<file path="config.mk">
export PLATFORM = asap7
export DESIGN_NAME = vecscale_pivot
export DESIGN_NICKNAME = d
export VERILOG_FILES = /design/src/rtl/vecscale_pivot_pkg.sv /design/src/rtl/vecscale_pivot_fixrecip.sv /design/src/rtl/vecscale_pivot.sv
export SDC_FILE = /design/constraint.sdc
export NUM_CORES = 1
export LEC_CHECK = 0
export ABC_AREA = 0
export BUFFER_PORTS_ARGS = -buffer_cell BUFx2_ASAP7_75t_R
export CAP_MARGIN = 20
export CORE_MARGIN = 1
export CORE_UTILIZATION = 55
export CORNER = TC
export CTS_CLUSTER_SIZE = 40
export DETAILED_ROUTE_END_ITERATION = 8
export GPL_TIMING_DRIVEN = 0
export PLACE_DENSITY = 0.75
export SYNTH_ARGS = -nofsm -noshare
export SYNTH_HDL_FRONTEND = slang
export SYNTH_SLANG_ARGS = --single-unit
</file>
<file path="constraint.sdc">
# times in ps, capacitances in fF
create_clock -name clk -period 1140 [get_ports clk]
set_input_delay 228 -clock clk [delete_from_list [all_inputs] [get_ports clk]]
set_output_delay 228 -clock clk [all_outputs]
set_load 0.5 [all_outputs]
</file>
<file path="src/rtl/vecscale_pivot_pkg.sv">
// Shared fixed-point helpers and FSM state encoding for the pivot normaliser.
// Latency: none (types and pure functions only).
// Backpressure: not applicable.
package vecscale_pivot_pkg;

    typedef enum logic [1:0] {
        ST_IDLE  = 2'd0,
        ST_RECIP = 2'd1,
        ST_SCALE = 2'd2,
        ST_DONE  = 2'd3
    } state_t;

    // Bits needed to hold the values 0..n (minimum one bit).
    function automatic int idx_w(input int n);
        return (n < 2) ? 1 : $clog2(n + 1);
    endfunction

    // Clamp a wide signed value into the signed range of a w-bit word.
    function automatic logic signed [63:0] sat_width(input logic signed [63:0] v, input int w);
        logic signed [63:0] hi;
        logic signed [63:0] lo;
        hi = (64'sd1 <<< (w - 1)) - 64'sd1;
        lo = -hi - 64'sd1;
        if (v > hi) return hi;
        if (v < lo) return lo;
        return v;
    endfunction

endpackage

</file>
<file path="src/rtl/vecscale_pivot_fixrecip.sv">
// Serial restoring reciprocal r = min(floor(2^(2*SCALE)/mag), 2^(WIDTH-1)-1); mag==0 gives r=0, div0=1.
// Latency: start pulse loads, then 2*SCALE+1 quotient-bit cycles; done pulses for one cycle after the last.
// Backpressure: none; a start while busy restarts the divide. r/div0 hold until the next completion.
module fixrecip_serial
    import vecscale_pivot_pkg::*;
#(
    parameter int WIDTH = 16,
    parameter int SCALE = 8
) (
    input  logic             clk,
    input  logic             reset_l,
    input  logic             start,
    input  logic [WIDTH-1:0] mag,
    output logic             busy,
    output logic             done,
    output logic [WIDTH-1:0] r,
    output logic             div0
);
    localparam int          DIV_CYC = 2 * SCALE + 1;
    localparam int          CW      = idx_w(DIV_CYC - 1);
    localparam logic [63:0] RMAX    = (64'd1 << (WIDTH - 1)) - 64'd1;

    logic                busy_q, busy_d;
    logic                done_q, done_d;
    logic [CW-1:0]       cnt_q, cnt_d;
    logic [WIDTH-1:0]    den_q, den_d;
    logic [WIDTH-1:0]    rem_q, rem_d;
    logic [DIV_CYC-1:0]  quo_q, quo_d;
    logic [WIDTH-1:0]    r_q, r_d;
    logic                div0_q, div0_d;

    logic [WIDTH:0]      trial;
    logic                take;
    logic [DIV_CYC-1:0]  quo_nxt;

    // One restoring step per cycle; the dividend 2^(2*SCALE) is a single 1 followed by zeros.
    always_comb begin
        busy_d  = busy_q;
        done_d  = 1'b0;
        cnt_d   = cnt_q;
        den_d   = den_q;
        rem_d   = rem_q;
        quo_d   = quo_q;
        r_d     = r_q;
        div0_d  = div0_q;
        trial   = {rem_q, (cnt_q == '0)};
        take    = (trial >= {1'b0, den_q});
        quo_nxt = DIV_CYC'({quo_q, take});
        if (start) begin
            busy_d = 1'b1;
            cnt_d  = '0;
            den_d  = mag;
            rem_d  = '0;
            quo_d  = '0;
        end else if (busy_q) begin
            rem_d = take ? WIDTH'(trial - {1'b0, den_q}) : WIDTH'(trial);
            quo_d = quo_nxt;
            cnt_d = cnt_q + CW'(1);
            if (cnt_q == CW'(DIV_CYC - 1)) begin
                busy_d = 1'b0;
                done_d = 1'b1;
                div0_d = (den_q == '0);
                if (den_q == '0)
                    r_d = '0;
                else if (64'(quo_nxt) > RMAX)
                    r_d = WIDTH'(RMAX);
                else
                    r_d = WIDTH'(quo_nxt);
            end
        end
    end

    // Divider state registers.
    always_ff @(posedge clk or negedge reset_l) begin
        if (!reset_l) begin
            busy_q <= 1'b0;
            done_q <= 1'b0;
            cnt_q  <= '0;
            den_q  <= '0;
            rem_q  <= '0;
            quo_q  <= '0;
            r_q    <= '0;
            div0_q <= 1'b0;
        end else begin
            busy_q <= busy_d;
            done_q <= done_d;
            cnt_q  <= cnt_d;
            den_q  <= den_d;
            rem_q  <= rem_d;
            quo_q  <= quo_d;
            r_q    <= r_d;
            div0_q <= div0_d;
        end
    end

    assign busy = busy_q;
    assign done = done_q;
    assign r    = r_q;
    assign div0 = div0_q;

endmodule

</file>
<file path="src/rtl/vecscale_pivot.sv">
// Normalises a vector by its pivot: f[i] = sat((a[i]*(1/p)) >>> SCALE), sign-corrected for p<0.
// Latency: out_valid rises 2*SCALE+1+COLS+1 cycles after the accept edge; one vector in flight.
// Backpressure: in_ready only in IDLE; f/div0/out_valid hold in DONE until out_ready.
module vecscale_pivot
    import vecscale_pivot_pkg::*;
#(
    parameter int COLS  = 1,
    parameter int WIDTH = 16,
    parameter int SCALE = 8
) (
    input  logic                         clk,
    input  logic                         reset_l,
    input  logic                         in_valid,
    output logic                         in_ready,
    input  logic [COLS:1][WIDTH-1:0]     a,
    input  logic signed [WIDTH-1:0]      p,
    output logic                         out_valid,
    input  logic                         out_ready,
    output logic [COLS:1][WIDTH-1:0]     f,
    output logic                         div0
);
    localparam int IW = idx_w(COLS);
    localparam int W2 = 2 * WIDTH;

    state_t                      state_q, state_d;
    logic [COLS:1][WIDTH-1:0]    a_q, a_d;
    logic                        neg_q, neg_d;
    logic [IW-1:0]               idx_q, idx_d;
    logic [COLS:1][WIDTH-1:0]    f_q, f_d;
    logic                        in_ready_q, in_ready_d;
    logic                        out_valid_q, out_valid_d;

    logic                        rc_start;
    logic [WIDTH-1:0]            mag;
    logic                        rc_busy;
    logic                        rc_done;
    logic [WIDTH-1:0]            rc_r;
    logic                        rc_div0;

    logic signed [W2-1:0]        prod;
    logic signed [W2-1:0]        shifted;
    logic signed [63:0]          wide;
    logic [WIDTH-1:0]            scaled;

    // |p| as an unsigned magnitude, so the most-negative pivot maps cleanly to 2^(WIDTH-1).
    assign mag = p[WIDTH-1] ? $unsigned(-p) : $unsigned(p);

    fixrecip_serial #(.WIDTH(WIDTH), .SCALE(SCALE)) u_recip (
        .clk     (clk),
        .reset_l (reset_l),
        .start   (rc_start),
        .mag     (mag),
        .busy    (rc_busy),
        .done    (rc_done),
        .r       (rc_r),
        .div0    (rc_div0)
    );

    // Scale the current element by the reciprocal, floor-shift, fix the sign, then saturate.
    always_comb begin
        prod    = W2'($signed(a_q[idx_q])) * W2'($signed(rc_r));
        shifted = prod >>> SCALE;
        wide    = 64'(shifted);
        if (neg_q)
            wide = -wide;
        scaled  = WIDTH'(sat_width(wide, WIDTH));
    end

    // Control FSM next state: accept, wait for reciprocal, walk elements, hold result.
    always_comb begin
        state_d     = state_q;
        a_d         = a_q;
        neg_d       = neg_q;
        idx_d       = idx_q;
        f_d         = f_q;
        in_ready_d  = in_ready_q;
        out_valid_d = out_valid_q;
        rc_start    = 1'b0;
        unique case (state_q)
            ST_IDLE: begin
                if (in_valid && in_ready_q) begin
                    state_d    = ST_RECIP;
                    a_d        = a;
                    neg_d      = p[WIDTH-1];
                    idx_d      = IW'(1);
                    in_ready_d = 1'b0;
                    rc_start   = 1'b1;
                end
            end
            ST_RECIP: begin
                if (rc_done && !rc_busy)
                    state_d = ST_SCALE;
            end
            ST_SCALE: begin
                f_d[idx_q] = scaled;
                if (idx_q == IW'(COLS)) begin
                    state_d     = ST_DONE;
                    out_valid_d = 1'b1;
                end else begin
                    idx_d = idx_q + IW'(1);
                end
            end
            ST_DONE: begin
                if (out_ready) begin
                    state_d     = ST_IDLE;
                    out_valid_d = 1'b0;
                    in_ready_d  = 1'b1;
                end
            end
            default: state_d = ST_IDLE;
        endcase
    end

    // Control and output registers; reset aborts any vector in flight and clears f.
    always_ff @(posedge clk or negedge reset_l) begin
        if (!reset_l) begin
            state_q     <= ST_IDLE;
            a_q         <= '0;
            neg_q       <= 1'b0;
            idx_q       <= IW'(1);
            f_q         <= '0;
            in_ready_q  <= 1'b1;
            out_valid_q <= 1'b0;
        end else begin
            state_q     <= state_d;
            a_q         <= a_d;
            neg_q       <= neg_d;
            idx_q       <= idx_d;
            f_q         <= f_d;
            in_ready_q  <= in_ready_d;
            out_valid_q <= out_valid_d;
        end
    end

    assign in_ready  = in_ready_q;
    assign out_valid = out_valid_q;
    assign f         = f_q;
    assign div0      = rc_div0;

endmodule

</file>
**Yosys cells after proc, flatten, opt, wreduce, memory -nomap -nowiden**

Cells that the tools add are included.

- Memory bits (writable): 0
- Bits in latches: 0
- Output and inout bits: 19
- Input port bits: 36
- Memories: 0
- ROM bits: 0
- Word-level logic and storage cells: 98
- Register bits: 110

- Shift operators: 0
- Div/mod/pow operators: 0
- Reductions and logical operators: 17
- Order comparisons: 6
- $add $sub $neg: 5
- Bitwise logic cells: 1
- Eq/ne operators: 8
- Multipliers: 1
- Multiplexer cells: 45

Operator list:

| kind | count |
|---|---|
| 16-bit two-way mux | 15 |
| 64-bit by 16-bit > comparator with 1-bit output, second input constant | 1 |
| 64-bit by 16-bit less-than comparator with 1-bit output, second input constant | 1 |
| 64-bit two-way mux | 1 |
| 24-bit negation with 64-bit output | 1 |
| 16-bit by 16-bit multiplier with 32-bit output | 1 |
| 17-bit by 16-bit >= comparator with 1-bit output | 1 |
| 17-bit by 15-bit > comparator with 1-bit output, second input constant | 1 |
| 1-bit two-way mux | 17 |
| 16-bit bitwise mux | 1 |
| 16-bit demux with 1-bit select | 1 |
| 16-bit zero test | 1 |
| 16-bit negation | 1 |
| 16-bit subtractor | 1 |
| 5-bit two-way mux | 2 |
| 3-bit AND reduction | 3 |
| 2-bit two-way mux | 4 |
| 2-bit inequality test, second input constant | 4 |
| 2-bit one-hot mux with 4 select lines | 1 |
| 2-bit nonzero test | 4 |
| 1-bit one-hot mux with 2 select lines | 3 |
| 5-bit by 1-bit adder with 5-bit output, second input constant | 1 |
| 5-bit == test, second input constant | 1 |
| 5-bit zero test | 1 |
| other kinds (11) | 15 |

**Depth between registers and ports, before layout**

Gate-level depths: netlist (run 1).

- Depth in word-level cells: 11
- Gate-level depth with buffers: 35
- Depth with buffers taken out: 31

**By module**

A second synthesis (run 1) with hierarchy kept.

- Cells, all modules: 2,286
- Area total of the unflattened synthesis: 263.519 um^2

Modules (own cells, without submodules):

| module | times used | sequential area each (um^2) | area each (um^2) | cells each |
|---|---|---|---|---|
| vecscale_pivot | 1 | 14.026 | 198.288 | 1,816 |
| fixrecip_serial | 1 | 26.915 | 65.231 | 470 |

**Worst setup path after synthesis (run 1)**

Ideal clock, no wire load.

- Path type: reg-to-reg
- Start point: register a_q[1] (netlist name)
- End point: register f_q, in the netlist f[6]
- Data required time: 1,118.9 ps
- Arrival: 1,156.6 ps
- Cell stages (with the launch flop): 35
- Path buffers: 4
- Setup slack: -37.7 ps
- Setup time: 21.1 ps
- Clock period less this slack: 1,177.7 ps
- Cell sequence: DFFASRHQNx1 BUFx6f BUFx2 BUFx2 NOR2x1 FAx1 OR3x1 OA21x2 OAI22x1 AO32x1 XNOR2x2 FAx1 AND2x2 OR5x1 OA21x2 AO21x1 NOR2x1 FAx1 MAJx2 AOI211x1 AOI21x1 OA21x2 OA21x2 XNOR2x2 INVx1 OR5x1 AND2x2 OR5x1 OR5x1 OA31x2 XNOR2x1 OR4x1 AOI21x1 BUFx6f AO221x2

- Word-level cells in the longest chain between the ends: 11
- Elaborated cells on any way between the ends: 14
- Those cells by class: add/sub: 1; mul: 1; order compare: 2; mux: 10

Ends and longest elaborated chain:

| item | RTL line | RTL |
|---|---|---|
| from (decl) | vecscale_pivot.sv:26 | `logic [COLS:1][WIDTH-1:0] a_q, a_d;` |
| from (signal assigned) | vecscale_pivot.sv:118 | `a_q <= '0;` |
| from (signal assigned) | vecscale_pivot.sv:126 | `a_q <= a_d;` |
| 16-bit two-way mux (not written as such) * (2 in a row) | vecscale_pivot.sv:61 | `prod = W2'($signed(a_q[idx_q])) * W2'($signed(rc_r));` |
| 16-bit by 16-bit multiplier with 32-bit output * | vecscale_pivot.sv:61 |  |
| 24-bit negation with 64-bit output | vecscale_pivot.sv:65 | `wide = -wide;` |
| 64-bit two-way mux * | vecscale_pivot.sv:64 | `if (neg_q)` |
| 64-bit by 16-bit less-than comparator with 1-bit output | vecscale_pivot_pkg.sv:25 | `if (v < lo) return lo;` |
| 1-bit two-way mux (2 in a row) | vecscale_pivot_pkg.sv:25 |  |
| 16-bit two-way mux | vecscale_pivot_pkg.sv:26 | `return v;` |
| 16-bit two-way mux * | vecscale_pivot_pkg.sv:25 |  |
| 16-bit bitwise mux * | vecscale_pivot.sv:95 | `f_d[idx_q] = scaled;` |
| to (signal assigned) | vecscale_pivot.sv:121 | `f_q <= '0;` |
| to (signal assigned) | vecscale_pivot.sv:129 | `f_q <= f_d;` |
| to (decl) | vecscale_pivot.sv:29 | `logic [COLS:1][WIDTH-1:0] f_q, f_d;` |

Mark *: on every way between the ends. The rest lies on a longest branch, timed or not. The select of a mux whose other input is x is not followed.
A chain may end at the register's enable or synchronous reset.

**Final worst setup path (run 1)**

- Start point: register u_recip.r_q[6] (netlist: u_recip.r[6])
- End point: register f_q, in the netlist f[1]

- Word-level cells in the longest chain between the ends: 9
- Elaborated cells on any way between the ends: 12
- Those cells by class: add/sub: 1; mul: 1; order compare: 2; mux: 8

Ends and longest elaborated chain:

| item | RTL line | RTL |
|---|---|---|
| from (decl) | vecscale_pivot_fixrecip.sv:29 | `logic [WIDTH-1:0] r_q, r_d;` |
| from (signal assigned) | vecscale_pivot_fixrecip.sv:91 | `r_q <= r_d;` |
| 16-bit by 16-bit multiplier with 32-bit output * | vecscale_pivot.sv:61 |  |
| 24-bit negation with 64-bit output | vecscale_pivot.sv:65 |  |
| 64-bit two-way mux * | vecscale_pivot.sv:64 |  |
| 64-bit by 16-bit less-than comparator with 1-bit output | vecscale_pivot_pkg.sv:25 |  |
| 1-bit two-way mux (2 in a row) | vecscale_pivot_pkg.sv:25 |  |
| 16-bit two-way mux | vecscale_pivot_pkg.sv:26 |  |
| 16-bit two-way mux * | vecscale_pivot_pkg.sv:25 |  |
| 16-bit bitwise mux * | vecscale_pivot.sv:95 |  |

Marked as above.

==> results of run 1 <==
[registers in the layout (all words and copies together), names as in the netlist]
| name | count |
|---|---|
| state_q | 2 |
| out_valid | 1 |
| u_recip.rem_q | 16 |
| u_recip.div0 | 1 |
| u_recip.busy | 1 |
| u_recip.r | 15 |
| in_ready | 1 |
| u_recip.done | 1 |
| f | 16 |
| neg_q | 1 |
| u_recip.quo_q | 16 |
| u_recip.den_q | 16 |
| a_q | 16 |
| u_recip.cnt_q | 5 |
[per-layer routing]
metal	GRT usage, %	vias to the layer above
M1	-	6179
M4	2.52	55
M3	25.4	1039
M7	0	-
M6	0	0
M5	1.39	0
M2	25.0	9732
[cell usage after synthesis, drive strengths merged (5+ instances only)]
cell type	n	area, µm²
OA211	26	3.03
NOR3	5	0.802
OAI22	36	5.25
AND5	5	0.583
XNOR2	136	21.8
AND4	16	1.63
OR2	74	6.47
AND2	45	3.94
OA21	69	7.04
FA	228	46.5
AND3	46	4.14
OA31	5	1.09
MAJ	56	7.35
OR3	49	4.29
NAND2	68	5.95
INV	454	19.9
OR4	18	1.84
AO221	18	2.76
XOR2	67	10.7
DFFASRHQN	108	40.9
BUF	112	8.51
OR5	10	1.17
AO21	59	5.16
NOR2	246	21.6
AOI211	6	1.05
OAI21	20	2.33
AOI21	13	1.52
[repair_timing]
| action | 4_1_cts | 5_1_grt |
|---|---|---|
| cloned | 0 | 5 |
| endpoints found under the setup margin | 16 | 16 |
| pin swaps | 26 | 60 |
| resized for setup | 13 | 120 |
| setup buffers | 32 | 65 |
[critical path: cells and delay by family (launching register included)]
kind / cells / cell delay, ps
AOI/OAI and AO/OA: 7 / 190
xor gates and xnor gates: 4 / 155
adders and majority gates: 5 / 297
buffers and inverters: 7 / 162
DFF: 1 / 77
and+or+nand+nor: 6 / 208
[metrics by stage]
stage	setup TNS (ps)	instance area (µm²)	util, %
2_1_floorplan	0	247	-
3_3_place_gp	-1484	256	58.8
3_5_place_dp	-1875	256	59.0
4_1_cts	0	262	60.3
5_1_grt	-202	272	62.5
6_report	0	272	62.5
[cell type report]
class / count / area (µm²)
Buffer: 108 / 12.2
Clock buffer: 10 / 1.09
Clock inverter: 6 / 1.36
Fill cell: 2178 / 163
Inverter: 454 / 19.9
Multi-Input combinational cell: 1346 / 173
Sequential cell: 108 / 40.9
Tap cell: 154 / 4.49
Tie cell: 121 / 5.29
Timing Repair Buffer: 157 / 13.9
[cell families (layout without fill, tap and decap cells)]
logic type	Yosys count	in the layout
buffers and inverters	566	735
DFF	108	108
xor gates and xnor gates	203	203
and+or+nand+nor	586	586
other	2	121
adders and majority gates	284	284
AOI/OAI and AO/OA	273	273
[worst min-delay path by stage]
stage                         start         to  cells past startpoint
after floorplan           out_valid  out_valid                      1
after global placement    out_valid  out_valid                      1
after detailed placement  out_valid  out_valid                      1
after CTS                 out_valid  out_valid                      1
after global routing      out_valid  out_valid                      1
final                     out_valid  out_valid                      1
==> key figures, run 1 <==
Logic synthesis
  – Mean post-synth cell area: 0.120 µm²
  – Post-synthesis xor/xnor area fraction: 13.5%
  – Arithmetic-cell share of the synthesized area counting full adders, half adders and majority gates: 22.3%
  – Warnings from Yosys: 1
  – Complex-gate fraction of the synthesized area: 13.5%
  – Primary FF master, synth: DFFASRHQNx1
  – Synth Cell Area: 242 µm²
  – Simple-gate area share of the yosys netlist: 22.0%
  – Post-synthesis cell count: 2022
  – Distinct cell type count of the synthesized netlist: 44
  – Main combinational cell family by area after synthesis: adder cells
  – Post-synthesis register bit count: 108
  – Sequential area share after synthesis: 16.9%
  – Async set or reset register ratio after synthesis: 100%

Routing
  – Number of nets with antenna violations after routing: 0
  – Detailed-routed wire length on M3: 2710 µm
  – First-iteration detailed-routing DRC count: 364
  – Highest routed metal layer: M5
  – First-pass DRT Iterations: 4
  – Mean routed wirelength per cell: 1.98 µm
  – Remaining DRCs: 0
  – Total wire length: 4880 µm
  – Via count of the routed design: 17000
  – M2 Wirelength: 1550 µm
  – Amount of wire on M4 after detailed routing: 564 µm
  – Via density: 6.90

Timing
  – Final setup viols: 0
  – Worst Max-Slew Pin Slew: 173 ps
  – Worst rel slew slack: 46.0%
  – Clock period minus final worst setup slack: 1124 ps
  – Pins Over Slew Limit: 0
  – Ratio of final minimum period to clock period: 98.6%
  – Unrepaired setup endpoints after global routing: yes
  – Worst setup skew after layout: 9.76 ps
  – Worst hold slack: 56.1 ps
  – Min setup slack post-route: 16.3 ps
  – Number of hold violations in the final report: 0
  – Highest achievable clock rate: 0.890 GHz

Setup path
  – Worst Setup Path Type: register to register
  – Reg2Reg Depth: 29
  – Worst r2r src: u_recip.r[6]
  – Most prevalent standard cell on the critical path: FAx1
  – Maximum fanout encountered on the critical timing path: 10
  – Slowest cell on crit path: DFFASRHQNx1
  – Required time reported for the critical path endpoint: 1198 ps
  – Slack of the worst reg-to-reg path: 16 ps
  – Category of the worst setup path capture point: register
  – Startpoint of the worst setup timing path: u_recip.r[6]
  – Endpoint of the worst setup timing path: f[1]
  – Startpoint type of the worst setup path: register
  – Highest cell delay on the worst timing path: 77 ps
  – R2R Path End: f[1]
  – Critical path data arrival time: 1181 ps

Global route
  – Overflow after GRT: 0
  – First-pass GRT wire length: 7780 µm
  – Number of global-route vias before repair: 15700
  – Maximum number of pins on one net before global-route repair: 46
  – Global router's overall resource usage: 11.3%

Floorplanning
  – Width of the chip: 23.0 µm
  – Height of the chip: 23.0 µm
  – Number of placed I/O pins: 55
  – Initial standard-cell utilization of the core: 55.6%
  – Die Outline Area: 527 µm²
  – Area of the core region: 434 µm²
  – # rows: 77

Finish
  – Area overhead of the layout relative to synthesis: 12.4%
  – Number of standard cells in the final layout excluding fillers: 2464
  – Antenna diode instance count: 0
  – Most frequent standard cell in the layout excluding fill and tap cells: INVx1
  – Most frequent cells in the layout: 449 x INVx1, 240 x NOR2x1, 228 x FAx1
  – Ratio of cells with drive above 1 in the final layout: 34.1%
  – Count of nets after finishing: 2569

CTS
  – Hold buffer count at CTS: 0
  – Clock sink total: 108
  – TritonCTS clock tree: done
  – Clock Tree Buf Depth: 2
  – Clock H-tree levels: 3
  – Clock transition time at the flip-flop clock pins of the worst setup and hold paths: 41 ps
  – TritonCTS buffer count: 9
  – Root cell of the clock tree: BUFx4
  – Worst skew pair latency: 80 ps

Place
  – Placed wire-length estimate: 4030 µm
  – Port bufs: 53
  – Final GP Congestion: 0.617
  – Total placed cells including tap cells: 2350
  – Worst Setup Slack post-DPL: -126 ps

Min path
  – Hold crit path type: register to register

Outcome
  – Run status: finished, final reports clean

Flow run
  – Max-cap check violation count: 0
Power of run 1 is not shown: default switching activity piles up to over one toggle a cycle in this logic, so the estimate is an artifact.
==> run 2, diff against run 1 <==
--- a/config.mk
+++ b/config.mk
@@ -15,6 +15,7 @@
 export DETAILED_ROUTE_END_ITERATION = 8
 export GPL_TIMING_DRIVEN = 0
 export PLACE_DENSITY = 0.75
+export RECOVER_POWER = 100
 export SYNTH_ARGS = -nofsm -noshare
 export SYNTH_HDL_FRONTEND = slang
 export SYNTH_SLANG_ARGS = --single-unit
==> run 2 against run 1 <==
Cell area is 0.27% lower. Clock-buffer cell count stayed put. Critical path type unchanged. Routed wire length is 0.27% higher. Critical path depth stayed put. Worst setup slack better by 0.55 ps. Critical endpoint unchanged.
==> key figures, run 2 (synthesized netlist as in run 1, its figures left out) <==
Place
  – Final GP Congestion: 0.617
  – Placed wire-length estimate: 4030 µm
  – Port bufs: 53
  – Total placed cells including tap cells: 2350

CTS
  – Worst skew pair latency: 80 ps
  – Root cell of the clock tree: BUFx4
  – Clock H-tree levels: 3
  – Clock transition time at the flip-flop clock pins of the worst setup and hold paths: 42 ps
  – Clock Tree Buf Depth: 2
  – Clock sink total: 108
  – Hold buffer count at CTS: 0
  – TritonCTS clock tree: done
  – TritonCTS buffer count: 9

Floorplanning
  – Initial standard-cell utilization of the core: 55.6%
  – Area of the core region: 434 µm²
  – # rows: 77
  – Width of the chip: 23.0 µm
  – Number of placed I/O pins: 55
  – Die Outline Area: 527 µm²
  – Height of the chip: 23.0 µm

Timing
  – Highest achievable clock rate: 0.890 GHz
  – Number of hold violations in the final report: 0
  – Worst setup skew after layout: 10.1 ps
  – Worst rel slew slack: 34.5%
  – Clock period minus final worst setup slack: 1123 ps
  – Unrepaired setup endpoints after global routing: yes
  – Worst Max-Slew Pin Slew: 210 ps
  – Ratio of final minimum period to clock period: 98.5%
  – Pins Over Slew Limit: 0
  – Final setup viols: 0

Setup path
  – Highest cell delay on the worst timing path: 77 ps
  – Worst Setup Path Type: register to register
  – Buf+Inv Stages, Crit Path: 7
  – Startpoint type of the worst setup path: register
  – Critical path data arrival time: 1181 ps
  – Most prevalent standard cell on the critical path: FAx1
  – CP delay by family, top: adder cells
  – Slowest cell on crit path: DFFASRHQNx1
  – Category of the worst setup path capture point: register
  – Maximum fanout encountered on the critical timing path: 10
  – Required time reported for the critical path endpoint: 1198 ps

Routing
  – Detailed-routed wire length on M3: 2710 µm
  – First-pass DRT Iterations: 4
  – M2 Wirelength: 1570 µm
  – Amount of wire on M4 after detailed routing: 549 µm
  – Number of nets with antenna violations after routing: 0
  – Remaining DRCs: 0
  – Mean routed wirelength per cell: 1.99 µm
  – First-iteration detailed-routing DRC count: 385
  – Via density: 6.95
  – Via count of the routed design: 17100
  – Total wire length: 4900 µm

Finish
  – Area overhead of the layout relative to synthesis: 12.1%
  – Most frequent standard cell in the layout excluding fill and tap cells: INVx1
  – Ratio of cells with drive above 1 in the final layout: 34.1%
  – Most frequent cells in the layout: 449 x INVx1, 240 x NOR2x1, 228 x FAx1
  – Count of nets after finishing: 2569
  – Number of standard cells in the final layout excluding fillers: 2464
  – Number of fillers in the final layout: 2184
  – Antenna diode instance count: 0

Min path
  – Hold crit path type: register to register

Global route
  – First-pass GRT wire length: 7780 µm
  – Global router's overall resource usage: 11.3%
  – Overflow after GRT: 0
  – Number of global-route vias before repair: 15700
  – Maximum number of pins on one net before global-route repair: 46

Flow run
  – Max-cap check violation count: 0

Outcome
  – Run status: finished, final reports clean
## run 2: cell count changes in the layout (fill, tap and decap cells not counted)
cell,previous run,this run
BUFx2,105,108
BUFx24,2,0
BUFx3,107,106
## run 2: layout make-up
class | instances | area (µm²) | area share [%]
Clock inverter | 6 | 1.36 | 0.500
Timing Repair Buffer | 157 | 13.1 | 4.84
Multi-Input combinational cell | 1346 | 173 | 63.7
Tap cell | 154 | 4.49 | 1.66
Sequential cell | 108 | 40.9 | 15.1
Tie cell | 121 | 5.29 | 1.95
Clock buffer | 10 | 1.09 | 0.404
Buffer | 108 | 12.2 | 4.51
Inverter | 454 | 19.9 | 7.36
## run 2: worst reg2reg max path: cells and delay by family (launching register included)
kind | cells | stage delay [ps]
fa+ha+maj | 5 | 297
simple gates | 6 | 215
compound gates | 7 | 192
buf+inv | 7 | 167
xor+xnor | 4 | 156
flops | 1 | 77
## run 2: timing repair
item / 4_1_cts / 5_1_grt
hold endpoints to repair: 0 / 0
gates cloned: 0 / 5
setup buffers: 32 / 65
pin swaps: 26 / 60
endpoints found under the setup margin: 16 / 16
resized for setup: 13 / 120
## run 2: layer usage
layer | global-route usage, % | vias up | part of all wire [%]
M7 | 0 | - | 0
M6 | 0 | 0 | 0
M5 | 1.39 | 0 | 1.3
M4 | 2.52 | 67 | 11
M3 | 25.4 | 1053 | 55
M2 | 25.0 | 9816 | 32
M1 | - | 6179 | -
## run 2: path summary, 6_finish.rpt
| path | from | endpoint | slack (ps) | depth (start not counted) |
|---|---|---|---|---|
| max | u_recip.r[6] | f[1] | 17 | 29 |
| min | out_valid | out_valid | 56 | 1 |
| max reg2reg | u_recip.r[6] | f[1] | 17 | 29 |
| min reg2reg | out_valid | out_valid | 56 | 1 |
| max in group asynchronous | reset_l | u_recip.r[10] | 826 | 2 |
| min in group asynchronous | reset_l | u_recip.den_q[11] | 156 | 1 |
## run 2: metrics by stage
stage	area (µm²)	setup slack [ps]	setup TNS (ps)	util (%)	hold slack, ps
2_1_floorplan	247	2.86	0	-	55.2
4_1_cts	262	0.912	0	60.3	56.0
6_report	271	16.8	0	62.4	56.1
3_3_place_gp	256	-101	-1484	58.8	57.1
3_5_place_dp	256	-126	-1875	59.0	57.7
5_1_grt	271	-15.9	-202	62.4	57.3
Power of run 2 is left out for the same reason.
==> run 3, diff against run 2 <==
--- a/config.mk
+++ b/config.mk
@@ -6,16 +6,16 @@
 export NUM_CORES = 1
 export LEC_CHECK = 0
 export ABC_AREA = 0
+export ABC_CLOCK_PERIOD_IN_PS = 1140
 export BUFFER_PORTS_ARGS = -buffer_cell BUFx2_ASAP7_75t_R
 export CAP_MARGIN = 20
 export CORE_MARGIN = 1
-export CORE_UTILIZATION = 55
+export CORE_UTILIZATION = 43
 export CORNER = TC
 export CTS_CLUSTER_SIZE = 40
 export DETAILED_ROUTE_END_ITERATION = 8
 export GPL_TIMING_DRIVEN = 0
-export PLACE_DENSITY = 0.75
-export RECOVER_POWER = 100
+export PLACE_DENSITY = 0.61
 export SYNTH_ARGS = -nofsm -noshare
 export SYNTH_HDL_FRONTEND = slang
 export SYNTH_SLANG_ARGS = --single-unit
==> run 3 against run 2 <==
Clock skew shrank 3.5 ps. Die area is 25% higher. Register-to-register slack improved by 17 ps. Maximum frequency is 1.5% higher. Global-route usage fell by 2.0 points. Flip-flop and latch count did not move. Core utilization is 13 points lower. Worst setup slack gained 17 ps. Routed wire length is 1.3% higher. Non-clock buffer count down 5. Via count down 2.6%. Sequential share of layout area fell by 0.068 points.
==> key figures, run 3 (synthesized netlist as in run 1, its figures left out) <==
Outcome
  – Run status: finished, final reports clean

Min path
  – Startpoint of the most critical hold path: out_valid
  – Worst Hold Path Cells: 1
  – Worst Hold Endpoint: out_valid
  – Hold crit path type: register to register

Finish
  – Area overhead of the layout relative to synthesis: 12.6%
  – Most frequent standard cell in the layout excluding fill and tap cells: INVx1
  – Number of fillers in the final layout: 2933
  – Antenna diode instance count: 0
  – Count of nets after finishing: 2564
  – Final instance area: 272 µm²
  – Most frequent cells in the layout: 450 x INVx1, 238 x NOR2x1, 228 x FAx1
  – Ratio of cells with drive above 1 in the final layout: 34.0%

Routing
  – Via count of the routed design: 16700
  – M2 Wirelength: 1820 µm
  – Number of nets with antenna violations after routing: 0
  – Total wire length: 4960 µm
  – First-iteration detailed-routing DRC count: 423
  – Via density: 6.72
  – Amount of wire on M4 after detailed routing: 442 µm
  – Mean routed wirelength per cell: 2.00 µm
  – First-pass DRT Iterations: 4
  – Detailed-routed wire length on M3: 2630 µm
  – Remaining DRCs: 0

Global route
  – Maximum number of pins on one net before global-route repair: 43
  – Global router's overall resource usage: 9.25%
  – Overflow after GRT: 0
  – First-pass GRT wire length: 8010 µm
  – Number of global-route vias before repair: 15700

Setup path
  – Required time reported for the critical path endpoint: 1181 ps
  – Worst r2r src: u_recip.r[4]
  – Worst Setup Path Type: register to register
  – Maximum fanout encountered on the critical timing path: 6
  – Startpoint type of the worst setup path: register
  – Highest cell delay on the worst timing path: 64 ps
  – CP delay by family, top: adder cells
  – Slowest cell on crit path: FAx1
  – Most prevalent standard cell on the critical path: FAx1
  – Critical path data arrival time: 1148 ps
  – Reg2Reg Depth: 32
  – Buf+Inv Stages, Crit Path: 10
  – Slack of the worst reg-to-reg path: 34 ps
  – R2R Path End: f[1]
  – Category of the worst setup path capture point: register

CTS
  – Clock sink total: 108
  – Clock Tree Buf Depth: 2
  – Hold buffer count at CTS: 0
  – Clock H-tree levels: 3
  – Root cell of the clock tree: BUFx8
  – Worst skew pair latency: 63 ps
  – TritonCTS clock tree: done
  – TritonCTS buffer count: 9
  – Clock transition time at the flip-flop clock pins of the worst setup and hold paths: 24 ps

Floorplanning
  – Height of the chip: 25.7 µm
  – # rows: 87
  – Number of placed I/O pins: 55
  – Area of the core region: 556 µm²
  – Initial standard-cell utilization of the core: 43.5%
  – Width of the chip: 25.7 µm
  – Die Outline Area: 661 µm²

Timing
  – Highest achievable clock rate: 0.904 GHz
  – Ratio of final minimum period to clock period: 97.1%
  – Worst rel slew slack: 40.8%
  – Total negative slack for setup checks: 0 ps
  – Worst setup skew after layout: 6.57 ps
  – Number of hold violations in the final report: 0
  – Final setup viols: 0
  – Pins Over Slew Limit: 0
  – Clock period minus final worst setup slack: 1106 ps
  – Worst Max-Slew Pin Slew: 190 ps

Flow run
  – Max-cap check violation count: 0

Place
  – Placed wire-length estimate: 4150 µm
  – Placed standard-cell area: 257 µm²
  – Final GP Congestion: 0.596
  – Port bufs: 53
-- run 3: cell types whose count changed in the layout (fill, tap and decap cells not counted), moves of 3 or more --
cell,before,now
BUFx6f,33,30
BUFx4f,7,12
BUFx4,11,1
BUFx8,1,9
BUFx3,106,101
-- run 3: final cells by class --
cell class / instances / area, µm² / area share, %
multi-input cells: 1346 / 173 / 63.4
clock buffers: 9 / 1.57 / 0.578
repair buffers: 153 / 13.6 / 4.99
clock inverters: 7 / 1.52 / 0.557
tie cells: 121 / 5.29 / 1.94
plain buffers: 107 / 11.6 / 4.28
inverters: 454 / 19.9 / 7.32
flip-flops and latches: 108 / 40.9 / 15.0
well taps: 174 / 5.07 / 1.86
-- run 3: per-stage QoR --
step	std cells	utilization, %	setup WS, ps	hold WS [ps]
2_1_floorplan	2141	-	2.86	55.2
3_3_place_gp	2368	46.1	-113	57.2
3_5_place_dp	2370	46.3	-129	57.8
4_1_cts	2422	47.5	1.74	57.3
5_1_grt	2479	49.0	-7.33	58.3
6_report	2479	49.0	33.5	56.8
-- run 3: worst max path at each step --
stage / start / endpoint / slack [ps] / cells past startpoint
after floorplan: a_q[2] / f[6] / 3 / 33
after global placement: u_recip.r[2] / f[6] / -113 / 30
after detailed placement: u_recip.r[1] / f[6] / -129 / 30
after CTS: u_recip.r[5] / f[6] / 2 / 29
after global routing: u_recip.r[1] / f[11] / -7 / 32
final: u_recip.r[4] / f[1] / 34 / 32
-- run 3: layer usage --
metal  part of all wire, %  vias to the layer above  track usage (%)
M2                      37                     9650             20.9
M7                       0                        -                0
M1                       -                     6170                -
M4                     8.9                       49             2.48
M3                      53                      799             20.1
M5                     1.3                        0             1.25
M6                       0                        0                0
-- run 3: what timing repair did --
action | in CTS | in global routing
setup buffers | 39 | 57
setup endpoints to repair | 16 | 16
hold endpoints to repair | 0 | 0
resized for setup | 13 | 109
gates cloned | 0 | 2
pin swaps | 30 | 53
Power of run 3 is left out for the same reason.
